`src/rtl/branch_ctrl.sv`:
```
// branch_ctrl: absolute branch/jump control for the program-counter stage.
// Decodes a 3-bit branch opcode, resolves targets through a writable target
// LUT, keeps a registered ALU condition flag and a call/return address stack.
module branch_ctrl #(
    parameter int T  = 12,
    parameter int LW = 5,
    parameter int D  = 4
) (
    input  logic          Clk,
    input  logic          Reset_n,
    input  logic          Start,
    input  logic [2:0]    Op,
    input  logic [LW-1:0] LutIdx,
    input  logic [T-1:0]  ProgCtr,
    input  logic          FlagIn,
    input  logic          FlagWe,
    input  logic          LutWe,
    input  logic [LW-1:0] LutWaddr,
    input  logic [T-1:0]  LutWdata,
    output logic          JumpAbs,
    output logic          BranchAbsEn,
    output logic          ALU_flag,
    output logic [T-1:0]  Target,
    output logic          StackOvf,
    output logic          StackUnf
);

    localparam int SPW = $clog2(D + 1);
    localparam int N   = 1 << LW;

    typedef enum logic [2:0] {
        OP_NOP  = 3'd0,
        OP_JMP  = 3'd1,
        OP_BRZ  = 3'd2,
        OP_BRNZ = 3'd3,
        OP_CALL = 3'd4,
        OP_RET  = 3'd5,
        OP_CLRF = 3'd6,
        OP_NOP7 = 3'd7
    } op_e;

    op_e op;
    assign op = op_e'(Op);

    logic           flag_q, flag_d;
    logic [T-1:0]   lut_q   [N];
    logic [T-1:0]   lut_d   [N];
    logic [T-1:0]   stack_q [D];
    logic [T-1:0]   stack_d [D];
    logic [SPW-1:0] sp_q, sp_d;
    logic           ovf_q, ovf_d;
    logic           unf_q, unf_d;

    logic           stack_full;
    logic           stack_empty;
    logic [T-1:0]   lut_tgt;
    logic [T-1:0]   ret_tgt;

    // Stack status, LUT read and top-of-stack read
    always_comb begin
        stack_full  = (sp_q == SPW'(D));
        stack_empty = (sp_q == '0);
        lut_tgt     = lut_q[LutIdx];
        ret_tgt     = '0;
        for (int unsigned i = 0; i < D; i++) begin
            if (SPW'(i) == sp_q - SPW'(1)) ret_tgt = stack_q[i];
        end
    end

    // Zero-cycle decode of the control presented to the PC stage;
    // reset gates the outputs so they drop without waiting for a clock
    always_comb begin
        JumpAbs     = 1'b0;
        BranchAbsEn = 1'b0;
        ALU_flag    = 1'b0;
        Target      = '0;
        if (Reset_n && !Start) begin
            unique case (op)
                OP_JMP: begin
                    JumpAbs = 1'b1;
                    Target  = lut_tgt;
                end
                OP_BRZ: begin
                    BranchAbsEn = 1'b1;
                    ALU_flag    = flag_q;
                    Target      = lut_tgt;
                end
                OP_BRNZ: begin
                    BranchAbsEn = 1'b1;
                    ALU_flag    = ~flag_q;
                    Target      = lut_tgt;
                end
                OP_CALL: begin
                    if (!stack_full) begin
                        JumpAbs = 1'b1;
                        Target  = lut_tgt;
                    end
                end
                OP_RET: begin
                    if (!stack_empty) begin
                        JumpAbs = 1'b1;
                        Target  = ret_tgt;
                    end
                end
                default: ;
            endcase
        end
    end

    assign StackOvf = ovf_q;
    assign StackUnf = unf_q;

    // Next-state: LUT write, flag capture/clear, stack push/pop, error bits
    always_comb begin
        flag_d  = flag_q;
        lut_d   = lut_q;
        stack_d = stack_q;
        sp_d    = sp_q;
        ovf_d   = ovf_q;
        unf_d   = unf_q;

        if (LutWe) lut_d[LutWaddr] = LutWdata;

        if (Start) begin
            flag_d = 1'b0;
            sp_d   = '0;
            ovf_d  = 1'b0;
            unf_d  = 1'b0;
        end else begin
            if (op == OP_CLRF)  flag_d = 1'b0;
            else if (FlagWe)    flag_d = FlagIn;

            if (op == OP_CALL) begin
                if (stack_full) begin
                    ovf_d = 1'b1;
                end else begin
                    for (int unsigned i = 0; i < D; i++) begin
                        if (SPW'(i) == sp_q) stack_d[i] = ProgCtr + T'(1);
                    end
                    sp_d = sp_q + SPW'(1);
                end
            end else if (op == OP_RET) begin
                if (stack_empty) unf_d = 1'b1;
                else             sp_d  = sp_q - SPW'(1);
            end
        end
    end

    // State registers with asynchronous active-low reset
    always_ff @(posedge Clk or negedge Reset_n) begin
        if (!Reset_n) begin
            flag_q  <= 1'b0;
            lut_q   <= '{default: '0};
            stack_q <= '{default: '0};
            sp_q    <= '0;
            ovf_q   <= 1'b0;
            unf_q   <= 1'b0;
        end else begin
            flag_q  <= flag_d;
            lut_q   <= lut_d;
            stack_q <= stack_d;
            sp_q    <= sp_d;
            ovf_q   <= ovf_d;
            unf_q   <= unf_d;
        end
    end

endmodule

```
`config.mk`:
```
export PLATFORM = ihp-sg13g2
export DESIGN_NAME = branch_ctrl
export DESIGN_NICKNAME = d
export VERILOG_FILES = /design/src/rtl/branch_ctrl.sv
export SDC_FILE = /design/constraint.sdc
export NUM_CORES = 1
export LEC_CHECK = 0
export BUFFER_PORTS_ARGS = -buffer_cell sg13g2_buf_2
export CAP_MARGIN = 30
export CORE_ASPECT_RATIO = 1.5
export CORE_MARGIN = 17
export CORE_UTILIZATION = 25
export DETAILED_ROUTE_END_ITERATION = 16
export GPL_TIMING_DRIVEN = 0
export SYNTH_ARGS = -nofsm -noshare
export SYNTH_HDL_FRONTEND = slang
export SYNTH_SLANG_ARGS = --single-unit
```
`constraint.sdc`:
```
create_clock -name Clk -period 1.7 [get_ports Clk]
set_input_delay 0.34 -clock Clk [delete_from_list [all_inputs] [get_ports Clk]]
set_output_delay 0.34 -clock Clk [all_outputs]
set_load 0.05 [all_outputs]
```
`ihp-sg13g2_excerpts/config.mk`:
```
# From ihp-sg13g2/config.mk (excerpt)
# The design's config.mk overrides what is set with ?=.
export DONT_USE_CELLS += \
sg13g2_lgcp_1 \
sg13g2_sighold \
sg13g2_slgcp_1 \
sg13g2_dfrbp_2
export MIN_ROUTING_LAYER    ?= Metal2
export MAX_ROUTING_LAYER    ?= Metal5
```
`ihp-sg13g2_excerpts/tech.lef`:
```
# From ihp-sg13g2/lef/sg13g2_tech.lef (excerpt)
LAYER Metal2
  TYPE ROUTING ;
  DIRECTION VERTICAL ;
  PITCH 0.48 ;
  WIDTH 0.20 ;
END Metal2
LAYER Metal3
  TYPE ROUTING ;
  DIRECTION HORIZONTAL ;
  PITCH 0.42 ;
  WIDTH 0.20 ;
END Metal3
LAYER Metal4
  TYPE ROUTING ;
  DIRECTION VERTICAL ;
  PITCH 0.48 ;
  WIDTH 0.20 ;
END Metal4
LAYER Metal5
  TYPE ROUTING ;
  DIRECTION HORIZONTAL ;
  PITCH 0.42 ;
  WIDTH 0.20 ;
END Metal5
# From ihp-sg13g2/lef/sg13g2_stdcell.lef (excerpt)
SITE CoreSite
  CLASS CORE ;
  SIZE 0.48 BY 3.78 ;
END CoreSite
```
`ihp-sg13g2_excerpts/setRC.tcl`:
```
# From ihp-sg13g2/setRC.tcl (excerpt)
# kohm/um and pF/um, for estimates until the routed wires are extracted.
set_layer_rc -layer Metal2 -resistance 2.53519E-03 -capacitance 1.69121E-04
set_layer_rc -layer Metal3 -resistance 1.54329E-03 -capacitance 1.82832E-04
set_layer_rc -layer Metal4 -resistance 6.31424E-04 -capacitance 1.66454E-04
set_layer_rc -layer Metal5 -resistance 6.84051E-04 -capacitance 8.57431E-05
set_wire_rc -signal -resistance 2.07259E-03 -capacitance 1.73072E-04
set_wire_rc -clock -resistance 2.48603E-03 -capacitance 1.44812E-04
```
`ihp-sg13g2_excerpts/cells.lib`:
```
/* An excerpt, not the whole library; the values are those that the flow read. Cells: for some kinds
   of gate, the type with the most total area after synthesis (run 1). It also covers part of the
   worst setup path after layout (run 1). Delay tables are given for some arcs of that path, cut to
   the rows and columns near its slews and loads. Where several tables fit an arc's edges, the
   slowest sets its delay; tables that set no delay on this path are left out. Further tables are
   examples, with their first few index points only. Everything else is left out. */
/* ihp-sg13g2/lib/sg13g2_stdcell_typ_1p20V_25C.lib */
library (sg13g2_stdcell_typ_1p20V_25C) {
  delay_model : table_lookup;
  capacitive_load_unit (1,pf);
  leakage_power_unit : "1pW";
  time_unit : "1ns";
  voltage_unit : "1V";
  nom_temperature : 25;
  nom_voltage : 1.2;
  operating_conditions (sg13g2_stdcell_typ_1p20V_25C) {
    process : 1;
    temperature : 25;
    voltage : 1.2;
  }
  power_lut_template (POWER_7x7ds1) {
    variable_1 : input_transition_time;
    variable_2 : total_output_net_capacitance;
  }
  lu_table_template (TIMING_DELAY_7x7ds1) {
    variable_1 : input_net_transition;
    variable_2 : total_output_net_capacitance;
  }
  power_lut_template (passive_POWER_7x1ds1) {
    variable_1 : input_transition_time;
  }
  cell (sg13g2_a21oi_1) {
    area : 9.072;
    cell_leakage_power : 114.477;
    pin (Y) {
      direction : "output";
      function : "!((A1*A2)+B1)";
      max_capacitance : 0.3;
    }
    pin (A1) {
      direction : "input";
      capacitance : 0.00301392;
      rise_capacitance : 0.00298592;
      fall_capacitance : 0.00304192;
    }
    pin (A2) {
      direction : "input";
      capacitance : 0.00304949;
      rise_capacitance : 0.00309582;
      fall_capacitance : 0.00300316;
    }
    pin (B1) {
      direction : "input";
      capacitance : 0.00287829;
      rise_capacitance : 0.0029488;
      fall_capacitance : 0.00280779;
    }
  }
  cell (sg13g2_buf_1) {
    area : 7.2576;
    pin (X) {
      direction : "output";
      function : "A";
      max_capacitance : 0.3;
      timing () {
        related_pin : "A";
        timing_sense : positive_unate;
        timing_type : combinational;
        cell_rise (TIMING_DELAY_7x7ds1) {
          index_1 ("0.0186, 0.0966, 0.174");
          index_2 ("0.001, 0.0234, 0.039");
          values ( \
            "0.0497009, 0.115315, 0.158891", \
            "0.0829743, 0.149228, 0.192875", \
            "0.103788, 0.170779, 0.214343" \
          );
        }
      }
    }
    pin (A) {
      direction : "input";
      capacitance : 0.00226339;
      rise_capacitance : 0.00229273;
      fall_capacitance : 0.00223405;
    }
  }
  cell (sg13g2_buf_4) {
    area : 14.5152;
    pin (X) {
      direction : "output";
      function : "A";
      max_capacitance : 1.2;
      timing () {
        related_pin : "A";
        timing_sense : positive_unate;
        timing_type : combinational;
        cell_fall (TIMING_DELAY_7x7ds1) {
          index_1 ("0.0966, 0.174");
          index_2 ("0.001, 0.0936, 0.156");
          values ( \
            "0.0998451, 0.165055, 0.200625", \
            "0.124525, 0.191821, 0.227359" \
          );
        }
      }
    }
    pin (A) {
      direction : "input";
      capacitance : 0.00370215;
      rise_capacitance : 0.0038592;
      fall_capacitance : 0.00354511;
    }
  }
  cell (sg13g2_dfrbpq_1) {
    area : 48.9888;
    cell_leakage_power : 510.516;
    pin (Q) {
      direction : "output";
      function : "IQ";
      max_capacitance : 0.3;
    }
    pin (CLK) {
      direction : "input";
      capacitance : 0.00276968;
      rise_capacitance : 0.00296935;
      fall_capacitance : 0.00253673;
      internal_power () {
        rise_power (passive_POWER_7x1ds1) {
          index_1 ("0.0186, 0.0966, 0.174");
          values ( \
            "0.0110468, 0.0106605, 0.0106869" \
          );
        }
      }
    }
    pin (D) {
      direction : "input";
      capacitance : 0.00141962;
      rise_capacitance : 0.00140953;
      fall_capacitance : 0.00142972;
    }
    pin (RESET_B) {
      direction : "input";
      capacitance : 0.00508666;
      rise_capacitance : 0.00509659;
      fall_capacitance : 0.00507838;
    }
    ff (IQ,IQN) {
      clear : "RESET_B'";
      clocked_on : "CLK";
      next_state : "D";
    }
  }
  cell (sg13g2_mux2_1) {
    area : 18.144;
    cell_leakage_power : 246.339;
    pin (X) {
      direction : "output";
      function : "(!S*A0)+(S*A1)";
      max_capacitance : 0.3;
      internal_power () {
        related_pin : "S";
        rise_power (POWER_7x7ds1) {
          index_1 ("0.0186, 0.0966, 0.174");
          index_2 ("0.001, 0.0234");
          values ( \
            "0.00907677, 0.00945737", \
            "0.00898543, 0.00934673", \
            "0.00895423, 0.00924473" \
          );
        }
      }
    }
    pin (A0) {
      direction : "input";
      capacitance : 0.00278055;
      rise_capacitance : 0.00282301;
      fall_capacitance : 0.00273808;
    }
    pin (A1) {
      direction : "input";
      capacitance : 0.00288461;
      rise_capacitance : 0.0029269;
      fall_capacitance : 0.00284232;
    }
    pin (S) {
      direction : "input";
      capacitance : 0.00505031;
      rise_capacitance : 0.00509659;
      fall_capacitance : 0.00500403;
    }
  }
  cell (sg13g2_mux4_1) {
    area : 38.1024;
    pin (X) {
      direction : "output";
      function : "(A0*(!S0*!S1))+(A1*(S0*!S1))+(A2*(!S0*S1))+(A3*(S0*S1))";
      max_capacitance : 0.3;
      timing () {
        related_pin : "S0";
        timing_sense : negative_unate;
        timing_type : combinational;
        when : "(A2 * !A3 * S1)";
        cell_fall (TIMING_DELAY_7x7ds1) {
          index_1 ("0.0186, 0.0966");
          index_2 ("0.001, 0.0234");
          values ( \
            "0.194835, 0.275779", \
            "0.234428, 0.315231" \
          );
        }
      }
    }
    pin (A0) {
      direction : "input";
      capacitance : 0.0027824;
      rise_capacitance : 0.00282588;
      fall_capacitance : 0.00273892;
    }
    pin (A1) {
      direction : "input";
      capacitance : 0.00275974;
      rise_capacitance : 0.00280055;
      fall_capacitance : 0.00271894;
    }
    pin (A2) {
      direction : "input";
      capacitance : 0.00278105;
      rise_capacitance : 0.0028228;
      fall_capacitance : 0.0027393;
    }
    pin (A3) {
      direction : "input";
      capacitance : 0.00284281;
      rise_capacitance : 0.00288339;
      fall_capacitance : 0.00280222;
    }
    pin (S0) {
      direction : "input";
      capacitance : 0.00824878;
      rise_capacitance : 0.00983066;
      fall_capacitance : 0.0066669;
    }
    pin (S1) {
      direction : "input";
      capacitance : 0.00501805;
      rise_capacitance : 0.0050733;
      fall_capacitance : 0.0049628;
    }
  }
  cell (sg13g2_nand2_1) {
    area : 7.2576;
    pin (Y) {
      direction : "output";
      function : "!(A*B)";
      max_capacitance : 0.3;
      timing () {
        related_pin : "B";
        timing_sense : negative_unate;
        timing_type : combinational;
        cell_rise (TIMING_DELAY_7x7ds1) {
          index_1 ("0.0186, 0.0966");
          index_2 ("0.001, 0.0234");
          values ( \
            "0.0264791, 0.090237", \
            "0.0522366, 0.133473" \
          );
        }
      }
    }
    pin (A) {
      direction : "input";
      capacitance : 0.00288593;
      rise_capacitance : 0.00292764;
      fall_capacitance : 0.00284422;
    }
    pin (B) {
      direction : "input";
      capacitance : 0.00297812;
      rise_capacitance : 0.00309603;
      fall_capacitance : 0.0028602;
    }
  }
  cell (sg13g2_nor2_1) {
    area : 7.2576;
    cell_leakage_power : 82.9235;
    pin (Y) {
      direction : "output";
      function : "!(A+B)";
      max_capacitance : 0.3;
    }
    pin (A) {
      direction : "input";
      capacitance : 0.00304068;
      rise_capacitance : 0.00301218;
      fall_capacitance : 0.00306918;
    }
    pin (B) {
      direction : "input";
      capacitance : 0.00291906;
      rise_capacitance : 0.00299277;
      fall_capacitance : 0.00284534;
    }
  }
}
```
# The excerpt's cells in the synthesized netlist (run 1)
# synth_cell_usage
lib_cell	count	area_um2
dfrbpq_1	438	21457.1
mux2_1	428	7765.6
mux4_1	104	3962.6
nor2_1	90	653.2
a21oi_1	69	626.0
buf_1	70	508.0
buf_4	27	391.9
nand2_1	46	333.8
types not in the excerpt (27)	214	2392.7
total	1486	38091.0

# Worst setup path after layout (run 1), arc by arc
# Extracted parasitics: loads include the wires, and delays are computed at the effective capacitance, not at the whole load.
# layout_launch
kind	input port to output port
input_arrival_ns	0.3400
# layout_arcs
lib_cell	arc	edges	input_wire_delay_ns	in_slew_ns	fanout	load_pF	cell_delay_ns	out_arrival_ns
buf_16	A to X	rise to rise	0.0012	0.0023	3	0.0361	0.0548	0.3959
buf_16	A to X	rise to rise	0.0013	0.0218	2	0.0296	0.0630	0.4603
buf_16	A to X	rise to rise	0.0009	0.0213	8	0.1351	0.0818	0.5429
buf_16	A to X	rise to rise	0.0007	0.0457	3	0.0655	0.0813	0.6250
buf_16	A to X	rise to rise	0.0006	0.0303	8	0.1207	0.0842	0.7098
buf_1	A to X	rise to rise	0.0016	0.0428	1	0.0136	0.0969	0.8082
mux4_1	S0 to X	rise to fall	0.0002	0.0636	1	0.0104	0.2516	1.0600
mux4_1	A3 to X	fall to fall	0.0002	0.0597	1	0.0116	0.2257	1.2858
nand2_1	B to Y	fall to rise	0.0003	0.0636	1	0.0040	0.0511	1.3372
nand3_1	B to Y	rise to fall	0.0000	0.0376	1	0.0107	0.1188	1.4561
buf_4	A to X	fall to fall	0.0002	0.1277	1	0.0551	0.1476	1.6039
# layout_path_end
arrival_time_ns	1.6049
required_ns	1.3600
path_slack_ns	-0.2449

==> results of run 1 <==
[timing repair]
item	4_1_cts	5_1_grt
setup buffers	34	12
resized for setup	205	48
gates cloned	0	0
endpoints found under the setup margin	30	145
pin swaps	29	22
[layer usage]
layer | wire [µm] | vias up | track usage [%]
Metal1 | - | 6524 | -
Metal2 | 51700 | 7130 | 17.1
Metal3 | 34500 | 421 | 8.64
Metal4 | 4850 | 4 | 0.693
Metal5 | 9 | - | 0
[synthesized netlist by cell type]
library cell,n,area share [%]
and3_1,1,0.033
dfrbpq_1,438,56
nand4_1,2,0.057
inv_2,1,0.019
buf_1,70,1.3
nor4_2,3,0.17
nand2_1,46,0.88
a22oi_1,13,0.37
xor2_1,7,0.27
or4_1,2,0.076
nand3b_1,7,0.23
nand2b_1,14,0.33
and2_1,8,0.19
o21ai_1,15,0.36
nor2b_1,9,0.21
inv_1,9,0.13
nand2b_2,1,0.038
nor2_2,8,0.23
xnor2_1,7,0.27
nor2_1,90,1.7
or3_1,1,0.033
a21oi_1,69,1.6
buf_4,27,1.0
nor3_2,3,0.13
mux4_1,104,10
buf_8,16,0.99
nand3_1,21,0.50
mux2_1,428,20
a221oi_1,2,0.076
buf_2,50,1.2
nor4_1,4,0.11
and4_1,1,0.038
a21o_1,1,0.033
or2_1,2,0.048
nor3_1,6,0.14
[power breakdown]
group          internal, mW  switching (mW)
Clock                  5.56            3.01
Combinational          1.87            1.23
Sequential             16.4           0.673
Total                  23.8            4.91
[kinds of logic (layout without fill, tap and decap cells)]
kind of cell / count (synthesis) / after routing / share of synthesized area (%)
AO/OA/AOI/OAI: 100 / 100 / 2.48
XOR/XNOR: 14 / 14 / 0.533
buffers and inverters: 173 / 509 / 4.69
flip-flops: 438 / 438 / 56.3
multiplexers: 532 / 532 / 30.8
AND/OR/NAND/NOR: 229 / 229 / 5.17
[sequential cells by signal, indices dropped and copies added (netlist names)]
name	cells
StackOvf	1
lut_q	384
StackUnf	1
stack_q	48
sp_q	3
flag_q	1
[path summary, 6_finish.rpt]
path	startpoint	end	slack (ns)	depth (start not counted)
worst max register to register	sp_q[0]$_DFFE_PN0P_	stack_q[36]$_DFFE_PN0P_	0.18	10
worst min-delay path	Op[2]	flag_q$_DFFE_PN0P_	0.22	2
min in group asynchronous	Reset_n	lut_q[190]$_DFFE_PN0P_	0.38	2
worst min register to register	StackUnf$_DFFE_PN0P_	StackUnf$_DFFE_PN0P_	0.28	2
max in group asynchronous	Reset_n	lut_q[161]$_DFFE_PN0P_	0.26	6
worst max-delay path	LutIdx[0]	Target[6]	-0.24	11
[stage by stage]
step                instances  setup slack [ns]  util [%]  area [µm²]  hold WS, ns
floorplan                1486          -0.00465         -       38500        0.281
global placement         1521             -5.07      25.8       38800        0.278
finish                   1822            -0.245      30.0       45100        0.223
CTS                      1812            -0.267      29.8       44900        0.186
global route             1822            -0.313      30.0       45100        0.191
detailed placement       1718             -1.41      26.7       40200        0.277
[final cells by class]
cell class	instances	share of cell area [%]
Buffer	160	5.14
Clock buffer	65	6.53
Inverter	10	0.141
Clock inverter	1	0.0161
Sequential cell	438	47.5
Multi-Input combinational cell	875	33.2
Timing Repair Buffer	273	7.38
==> results.json, run 1 <==
{
  "final.setup_skew_ns": 0.00273,
  "grt_pass1_wl_um": 129000,
  "cp_num_buf_inv": 7,
  "initial_core_util_pct": 25.3,
  "fmax_mhz": 514,
  "crit_path_end_kind": "output port",
  "vdd_ir_drop_max_mv": 13.8,
  "ant_nets": 0,
  "violations": "setup timing",
  "setup_violations": 12,
  "drive_above_1_share_pct": 17.9,
  "min_path_type": "in -> reg",
  "crit_chain": "buf_16 > buf_16 > buf_16 > buf_16 > buf_16 > buf_1 > mux4_1 > mux4_1 > nand2_1 > nand3_1 > buf_4",
  "rsz0062_at_grt": "true",
  "power.total_mw": 28.8,
  "synth_cell_types": 35,
  "max_stage_delay_ns": 0.25,
  "final-seq-area_um2": 21500,
  "antenna_found_initial": 0,
  "fillers": 9388,
  "fin_ws_ns": -0.245,
  "synth_fp_nets": 1529,
  "drv_fanout": 0,
  "clk_path_buf_depth": 3,
  "final_cell_mix": "dfrbpq_1, mux2_1, buf_1",
  "final_nets": 1865,
  "fp-row-count": 125,
  "drc_errors": 0,
  "area_delta_synth_final_pct": 18.5,
  "cts.clk_slew.worst_paths_ns": 0.03,
  "core-area_um2": 150000,
  "critPathLaunchType": "input pin",
  "hold_viol_final": 0,
  "ys_ff_latch": 438,
  "via_per_inst": 7.73,
  "num_vias": 14079,
  "grt_overflow": 0,
  "fin_tns_setup_ns": -2.44,
  "die_w_um": 353,
  "final_common_cell": "dfrbpq_1",
  "taps": 0,
  "gp_congestion": 0.456,
  "syn_inst": 1486,
  "leakage_nw": 6970,
  "diodes": 0,
  "p_per_area_nw_per_um2": 637,
  "cts_tree": "done",
  "cp_common_cell": "buf_16",
  "clk_latency_ns": 0.28,
  "synth_seq_area_share_pct": 56.3,
  "period_share_pct": 114,
  "wl_um": 91000,
  "crit_path_max_fanout": 8,
  "htreeDepth": 3,
  "io_buffer_count": 35,
  "ios": 60,
  "worstMarginPinSlew_ns": 0.450,
  "grt_pass1_vias": 14575,
  "period_needed_ns": 1.94,
  "finalMaxSlewViolations": 0,
  "drt_iter0_markers": 1044,
  "postSynthAreaPerCell_um2": 25.6,
  "synth_area_um2": 38100,
  "cp_top_family": "buffers and inverters",
  "hpwl_um": 72100,
  "cts.sinks": 438,
  "critical_path_arrival_ns": 1.60,
  "crit_type": "in -> out",
  "first_pass_iters": 5,
  "cts_buffers": 64,
  "max_cap_viol_count": 0,
  "ys_warn_count": 1,
  "slowest_stage": "mux4_1",
  "routedWlPerCell_um": 50.0,
  "status": "finished, violations left",
  "required_ns": 1.36,
  "max_slew_margin_pct": 82.1,
  "dieArea_um2": 181000,
  "hold_buffers": 0,
  "die_h_um": 512,
  "track_usage_pct": 6.40,
  "root_buffer": "buf_16",
  "multiInputGateArea_um2": 15000,
  "grt_max_degree": 9
}
(Power assumes the default switching activity.)
==> inputs of run 2 (changes only) <==
--- a/config.mk
+++ b/config.mk
@@ -7,11 +7,14 @@
 export LEC_CHECK = 0
 export BUFFER_PORTS_ARGS = -buffer_cell sg13g2_buf_2
 export CAP_MARGIN = 30
+export CELL_PAD_IN_SITES_DETAIL_PLACEMENT = 1
+export CELL_PAD_IN_SITES_GLOBAL_PLACEMENT = 2
 export CORE_ASPECT_RATIO = 1.5
 export CORE_MARGIN = 17
 export CORE_UTILIZATION = 25
 export DETAILED_ROUTE_END_ITERATION = 16
 export GPL_TIMING_DRIVEN = 0
+export PLACE_DENSITY_LB_ADDON = 0.1
 export SYNTH_ARGS = -nofsm -noshare
 export SYNTH_HDL_FRONTEND = slang
 export SYNTH_SLANG_ARGS = --single-unit
==> results.json, run 2 (synthesized netlist as in run 1, its figures left out) <==
{
  "hold_buffers": 0,
  "final_nets": 1860,
  "final_common_cell": "dfrbpq_1",
  "leakage_nw": 6830,
  "wl_um": 111000,
  "grt_pass1_vias": 15097,
  "dieArea_um2": 181000,
  "switching_share_pct": 17.8,
  "gp_congestion": 0.441,
  "ant_nets": 0,
  "crit_path_end_kind": "output port",
  "reg2reg_depth": 9,
  "clk_latency_ns": 0.30,
  "violations": "setup timing",
  "cts.sinks": 438,
  "finalMaxSlewViolations": 0,
  "die_w_um": 353,
  "area_delta_synth_final_pct": 17.8,
  "clk_path_buf_depth": 3,
  "final.setup_skew_ns": 0.00490,
  "worstHoldPathCells": 3,
  "fillers": 9945,
  "p_seq_share_pct": 58.9,
  "fmax_mhz": 465,
  "cts_buffers": 64,
  "wl_metal3_um": 43400,
  "num_vias": 13465,
  "antenna_found_initial": 0,
  "vdd_ir_drop_max_mv": 10.0,
  "period_needed_ns": 2.15,
  "cp_common_cell": "buf_4",
  "min_from": "FlagWe",
  "routedWlPerCell_um": 61.2,
  "clock_power_share_pct": 30.4,
  "die_h_um": 512,
  "p_int_mw": 23.8,
  "via_per_inst": 7.41,
  "metal2Wirelength_um": 66200,
  "hold_viol_final": 0,
  "power.total_mw": 29.0,
  "r2r_end": "stack_q[0]$_DFFE_PN0P_",
  "required_ns": 1.36,
  "max_stage_delay_ns": 0.23,
  "drc_errors": 0,
  "crit_chain": "buf_4 > buf_1 > nor2b_1 > buf_2 > and3_1 > buf_4 > buf_4 > o21ai_1 > nand3_1 > buf_8",
  "final-seq-area_um2": 21500,
  "slowest_stage": "o21ai_1",
  "largest_reg_flops": 384,
  "htreeDepth": 3,
  "max_cap_viol_count": 0,
  "dp.cells": 1717,
  "fin_ws_ns": -0.450,
  "critPathLaunchType": "input pin",
  "hpwl_um": 87900,
  "status": "finished, violations left",
  "grt_max_degree": 9,
  "p_comb_share_pct": 10.8,
  "fin_area_um2": 44900,
  "initial_core_util_pct": 25.3,
  "grt_pass1_wl_um": 152000,
  "period_share_pct": 126,
  "worstMarginPinSlew_ns": 0.550,
  "p_per_area_nw_per_um2": 646,
  "hold_path_end": "flag_q$_DFFE_PN0P_",
  "first_pass_iters": 4,
  "placed_cell_area_um2": 40200,
  "finalHoldWorstSlack_ns": 0.222,
  "cts.clk_slew.worst_paths_ns": 0.03,
  "regMostFlops": "lut_q",
  "max_slew_margin_pct": 78.1,
  "stdcell_count": 1817,
  "root_buffer": "buf_16",
  "io_buffer_count": 35,
  "final_cell_mix": "dfrbpq_1, mux2_1, buf_1",
  "r2r_setup_slack_ns": 0.10,
  "critical_path_arrival_ns": 1.81,
  "reg.largest.list": "lut_q x384, stack_q x48, sp_q x3",
  "min_path_type": "in -> reg",
  "timing.rr.start": "sp_q[1]$_DFFE_PN0P_",
  "core-area_um2": 150000,
  "multiInputGateArea_um2": 15000,
  "diodes": 0,
  "track_usage_pct": 7.99,
  "grt_overflow": 0,
  "crit_type": "in -> out",
  "p_sw_mw": 5.17,
  "ios": 60,
  "cts_tree": "done",
  "drive_above_1_share_pct": 18.0,
  "fp-row-count": 125,
  "routed-wl-metal4_um": 1580,
  "taps": 0,
  "drt_iter0_markers": 644,
  "setup_violations": 12,
  "drv_fanout": 0,
  "crit_path_max_fanout": 8,
  "rsz0062_at_grt": "true"
}
run 2: cell types whose count changed in the layout (fill, tap and decap cells not counted), sizes merged:
cell / before / now
buf: 498 / 493
run 2: cell type report:
| class | instances | area share [%] |
|---|---|---|
| Sequential cell | 438 | 47.8 |
| Multi-Input combinational cell | 875 | 33.4 |
| Timing Repair Buffer | 268 | 6.95 |
| Clock buffer | 65 | 6.57 |
| Buffer | 160 | 5.13 |
| Inverter | 10 | 0.137 |
| Clock inverter | 1 | 0.0162 |
run 2: stage by stage:
step / utilization, % / setup slack [ns] / setup TNS (ns)
after floorplan: - / -0.00465 / -0.00465
after global placement: 25.8 / -5.44 / -2053.18
after detailed placement: 26.7 / -1.39 / -126.08
after CTS: 29.7 / -0.554 / -4.96
after global routing: 29.9 / -0.633 / -6.09
final: 29.9 / -0.450 / -3.87
run 2: worst max path at each step:
stage                        start  slack, ns  depth (start not counted)          to
6_report                     Op[2]      -0.45                         10  Target[10]
5_1_grt        sp_q[0]$_DFFE_PN0P_      -0.63                         10  Target[10]
4_1_cts        sp_q[0]$_DFFE_PN0P_      -0.55                         10  Target[10]
3_5_place_dp               Reset_n      -1.39                         11   Target[8]
3_3_place_gp               Reset_n      -5.44                          8   Target[1]
2_1_floorplan            LutIdx[1]     -0.005                          6   Target[6]
run 2: routing by layer:
layer	global-route usage (%)	vias to the layer above	share of wire [%]
Metal1	-	6514	-
Metal2	21.6	6850	60
Metal3	11.2	99	39
Metal4	0	2	1.4
Metal5	0	-	0.0081
run 2: power groups by stage:
stage	logic (mW)	clock network (mW)	registers [mW]
floorplan	2.08	0	16.9
CTS	3.18	8.91	17.1
global route	3.40	9.30	17.2
global placement	2.85	0	17.4
finish	3.12	8.81	17.1
detailed placement	3.04	0	17.2
run 2: timing repair:
item                                    in CTS  in global routing
pin swaps                                   36                 22
endpoints found under the setup margin      79                110
endpoints found under the hold margin        0                  0
resized for setup                          211                 27
setup buffers                               34                 10
run 2: worst max-delay path, delay by kind of cell:
kind	cells	cell delay (ns)
compound gates	1	0.23
buf+inv	6	0.75
simple gates	3	0.48
==> inputs of run 3 (changes only) <==
--- a/config.mk
+++ b/config.mk
@@ -8,7 +8,7 @@
 export BUFFER_PORTS_ARGS = -buffer_cell sg13g2_buf_2
 export CAP_MARGIN = 30
 export CELL_PAD_IN_SITES_DETAIL_PLACEMENT = 1
-export CELL_PAD_IN_SITES_GLOBAL_PLACEMENT = 2
+export CELL_PAD_IN_SITES_GLOBAL_PLACEMENT = 1
 export CORE_ASPECT_RATIO = 1.5
 export CORE_MARGIN = 17
 export CORE_UTILIZATION = 25
==> results.json, run 3 (synthesized netlist as in run 1, its figures left out) <==
{
  "gp_congestion": 0.444,
  "grt_pass1_wl_um": 149000,
  "grt_max_degree": 9,
  "min_path_type": "in -> reg",
  "io_buffer_count": 35,
  "largest_reg_flops": 384,
  "fmax_mhz": 466,
  "post-route-util_pct": 29.9,
  "ios": 60,
  "diodes": 0,
  "p_per_area_nw_per_um2": 644,
  "fillers": 9915,
  "final_nets": 1857,
  "num_vias": 13547,
  "grt_overflow": 0,
  "core-area_um2": 150000,
  "track_usage_pct": 7.80,
  "period_needed_ns": 2.14,
  "clk_latency_ns": 0.30,
  "hpwl_um": 86300,
  "drt_iter0_markers": 575,
  "cts_buffers": 64,
  "first_pass_iters": 5,
  "metal2Wirelength_um": 63900,
  "cts.sinks": 438,
  "max_slew_margin_pct": 78.2,
  "wl_metal3_um": 42500,
  "dieArea_um2": 181000,
  "die_h_um": 512,
  "period_share_pct": 126,
  "fin_area_um2": 45000,
  "status": "finished, violations left",
  "clk_path_buf_depth": 3,
  "drv_fanout": 0,
  "drc_errors": 0,
  "finalHoldWorstSlack_ns": 0.230,
  "stdcell_count": 1814,
  "final_common_cell": "dfrbpq_1",
  "initial_core_util_pct": 25.3,
  "reg.largest.list": "lut_q x384, stack_q x48, sp_q x3",
  "crit_path_end_kind": "output port",
  "final.setup_skew_ns": 0.00573,
  "via_per_inst": 7.47,
  "crit_type": "reg -> out",
  "root_buffer": "buf_16",
  "cts_tree": "done",
  "critPathLaunchType": "flop",
  "max_cap_viol_count": 0,
  "wl_um": 109000,
  "required_ns": 1.36,
  "die_w_um": 353,
  "fp-row-count": 125,
  "hold_viol_final": 0,
  "grt_pass1_vias": 15123,
  "routed-wl-metal4_um": 2330,
  "cts.clk_slew.worst_paths_ns": 0.03,
  "regMostFlops": "lut_q",
  "pre_cts_slack_ns": -1.91,
  "setup_violations": 12,
  "placed_cell_area_um2": 40200,
  "worstMarginPinSlew_ns": 0.547,
  "htreeDepth": 3,
  "drive_above_1_share_pct": 17.5,
  "routedWlPerCell_um": 59.9,
  "taps": 0,
  "fin_ws_ns": -0.445,
  "final_cell_mix": "dfrbpq_1, mux2_1, buf_1",
  "antenna_found_initial": 0,
  "leakage_nw": 6830,
  "area_delta_synth_final_pct": 18.2,
  "power.total_mw": 29.0,
  "critical_path_arrival_ns": 1.80,
  "ant_nets": 0,
  "dp.cells": 1719,
  "crit_path_max_fanout": 4,
  "finalMaxSlewViolations": 0,
  "vdd_ir_drop_max_mv": 8.42,
  "rsz0062_at_grt": "true",
  "fin_tns_setup_ns": -4.01,
  "violations": "setup timing"
}
==> run 3: metal layers <==
| metal | global-route usage, % | part of all wire (%) | up-vias |
|---|---|---|---|
| Metal1 | - | - | 6507 |
| Metal5 | 0 | 0.0046 | - |
| Metal4 | 0.300 | 2.1 | 2 |
| Metal3 | 11.0 | 39 | 163 |
| Metal2 | 20.8 | 59 | 6875 |
==> run 3: final cells by class <==
type / count / area (µm²) / share of cell area [%]
Clock buffer: 65 / 2950 / 6.55
Multi-Input combinational cell: 875 / 15000 / 33.3
Clock inverter: 1 / 7.26 / 0.0161
Timing Repair Buffer: 268 / 3310 / 7.35
Buffer: 157 / 2260 / 5.02
Inverter: 10 / 56.2 / 0.125
Sequential cell: 438 / 21500 / 47.7
==> run 3: critical path, stage by stage (launching register included) <==
cell and delay [ns]:
dfrbpq_2 0.19, buf_8 0.08, buf_16 0.07, nor2b_2 0.09
buf_8 0.08, buf_16 0.07, buf_1 0.08, a22oi_1 0.08
nor2_1 0.05, o21ai_1 0.34, nand3_1 0.23, buf_8 0.14
==> run 3: power breakdown <==
group,total [mW],switching [mW],internal [mW]
sequential,17.1,0.646,16.4
clock,8.77,3.20,5.56
combinational,3.15,1.28,1.86
==> run 3: what timing repair did <==
item / in CTS / in global routing
hold buffers: 0 / 0
pin swaps: 35 / 26
gates resized for setup: 226 / 30
setup buffers: 35 / 7
setup endpoints to repair: 67 / 73
==> run 3: worst paths after layout <==
path	startpoint	slack, ns	to	depth (start not counted)
max	sp_q[0]$_DFFE_PN0P_	-0.44	Target[8]	11
min	FlagIn	0.23	flag_q$_DFFE_PN0P_	3
max reg2reg	sp_q[2]$_DFFE_PN0P_	0.13	stack_q[24]$_DFFE_PN0P_	6
min reg2reg	StackUnf$_DFFE_PN0P_	0.30	StackUnf$_DFFE_PN0P_	2
max in group asynchronous	Reset_n	0.22	lut_q[137]$_DFFE_PN0P_	5
min in group asynchronous	Reset_n	0.39	lut_q[381]$_DFFE_PN0P_	2
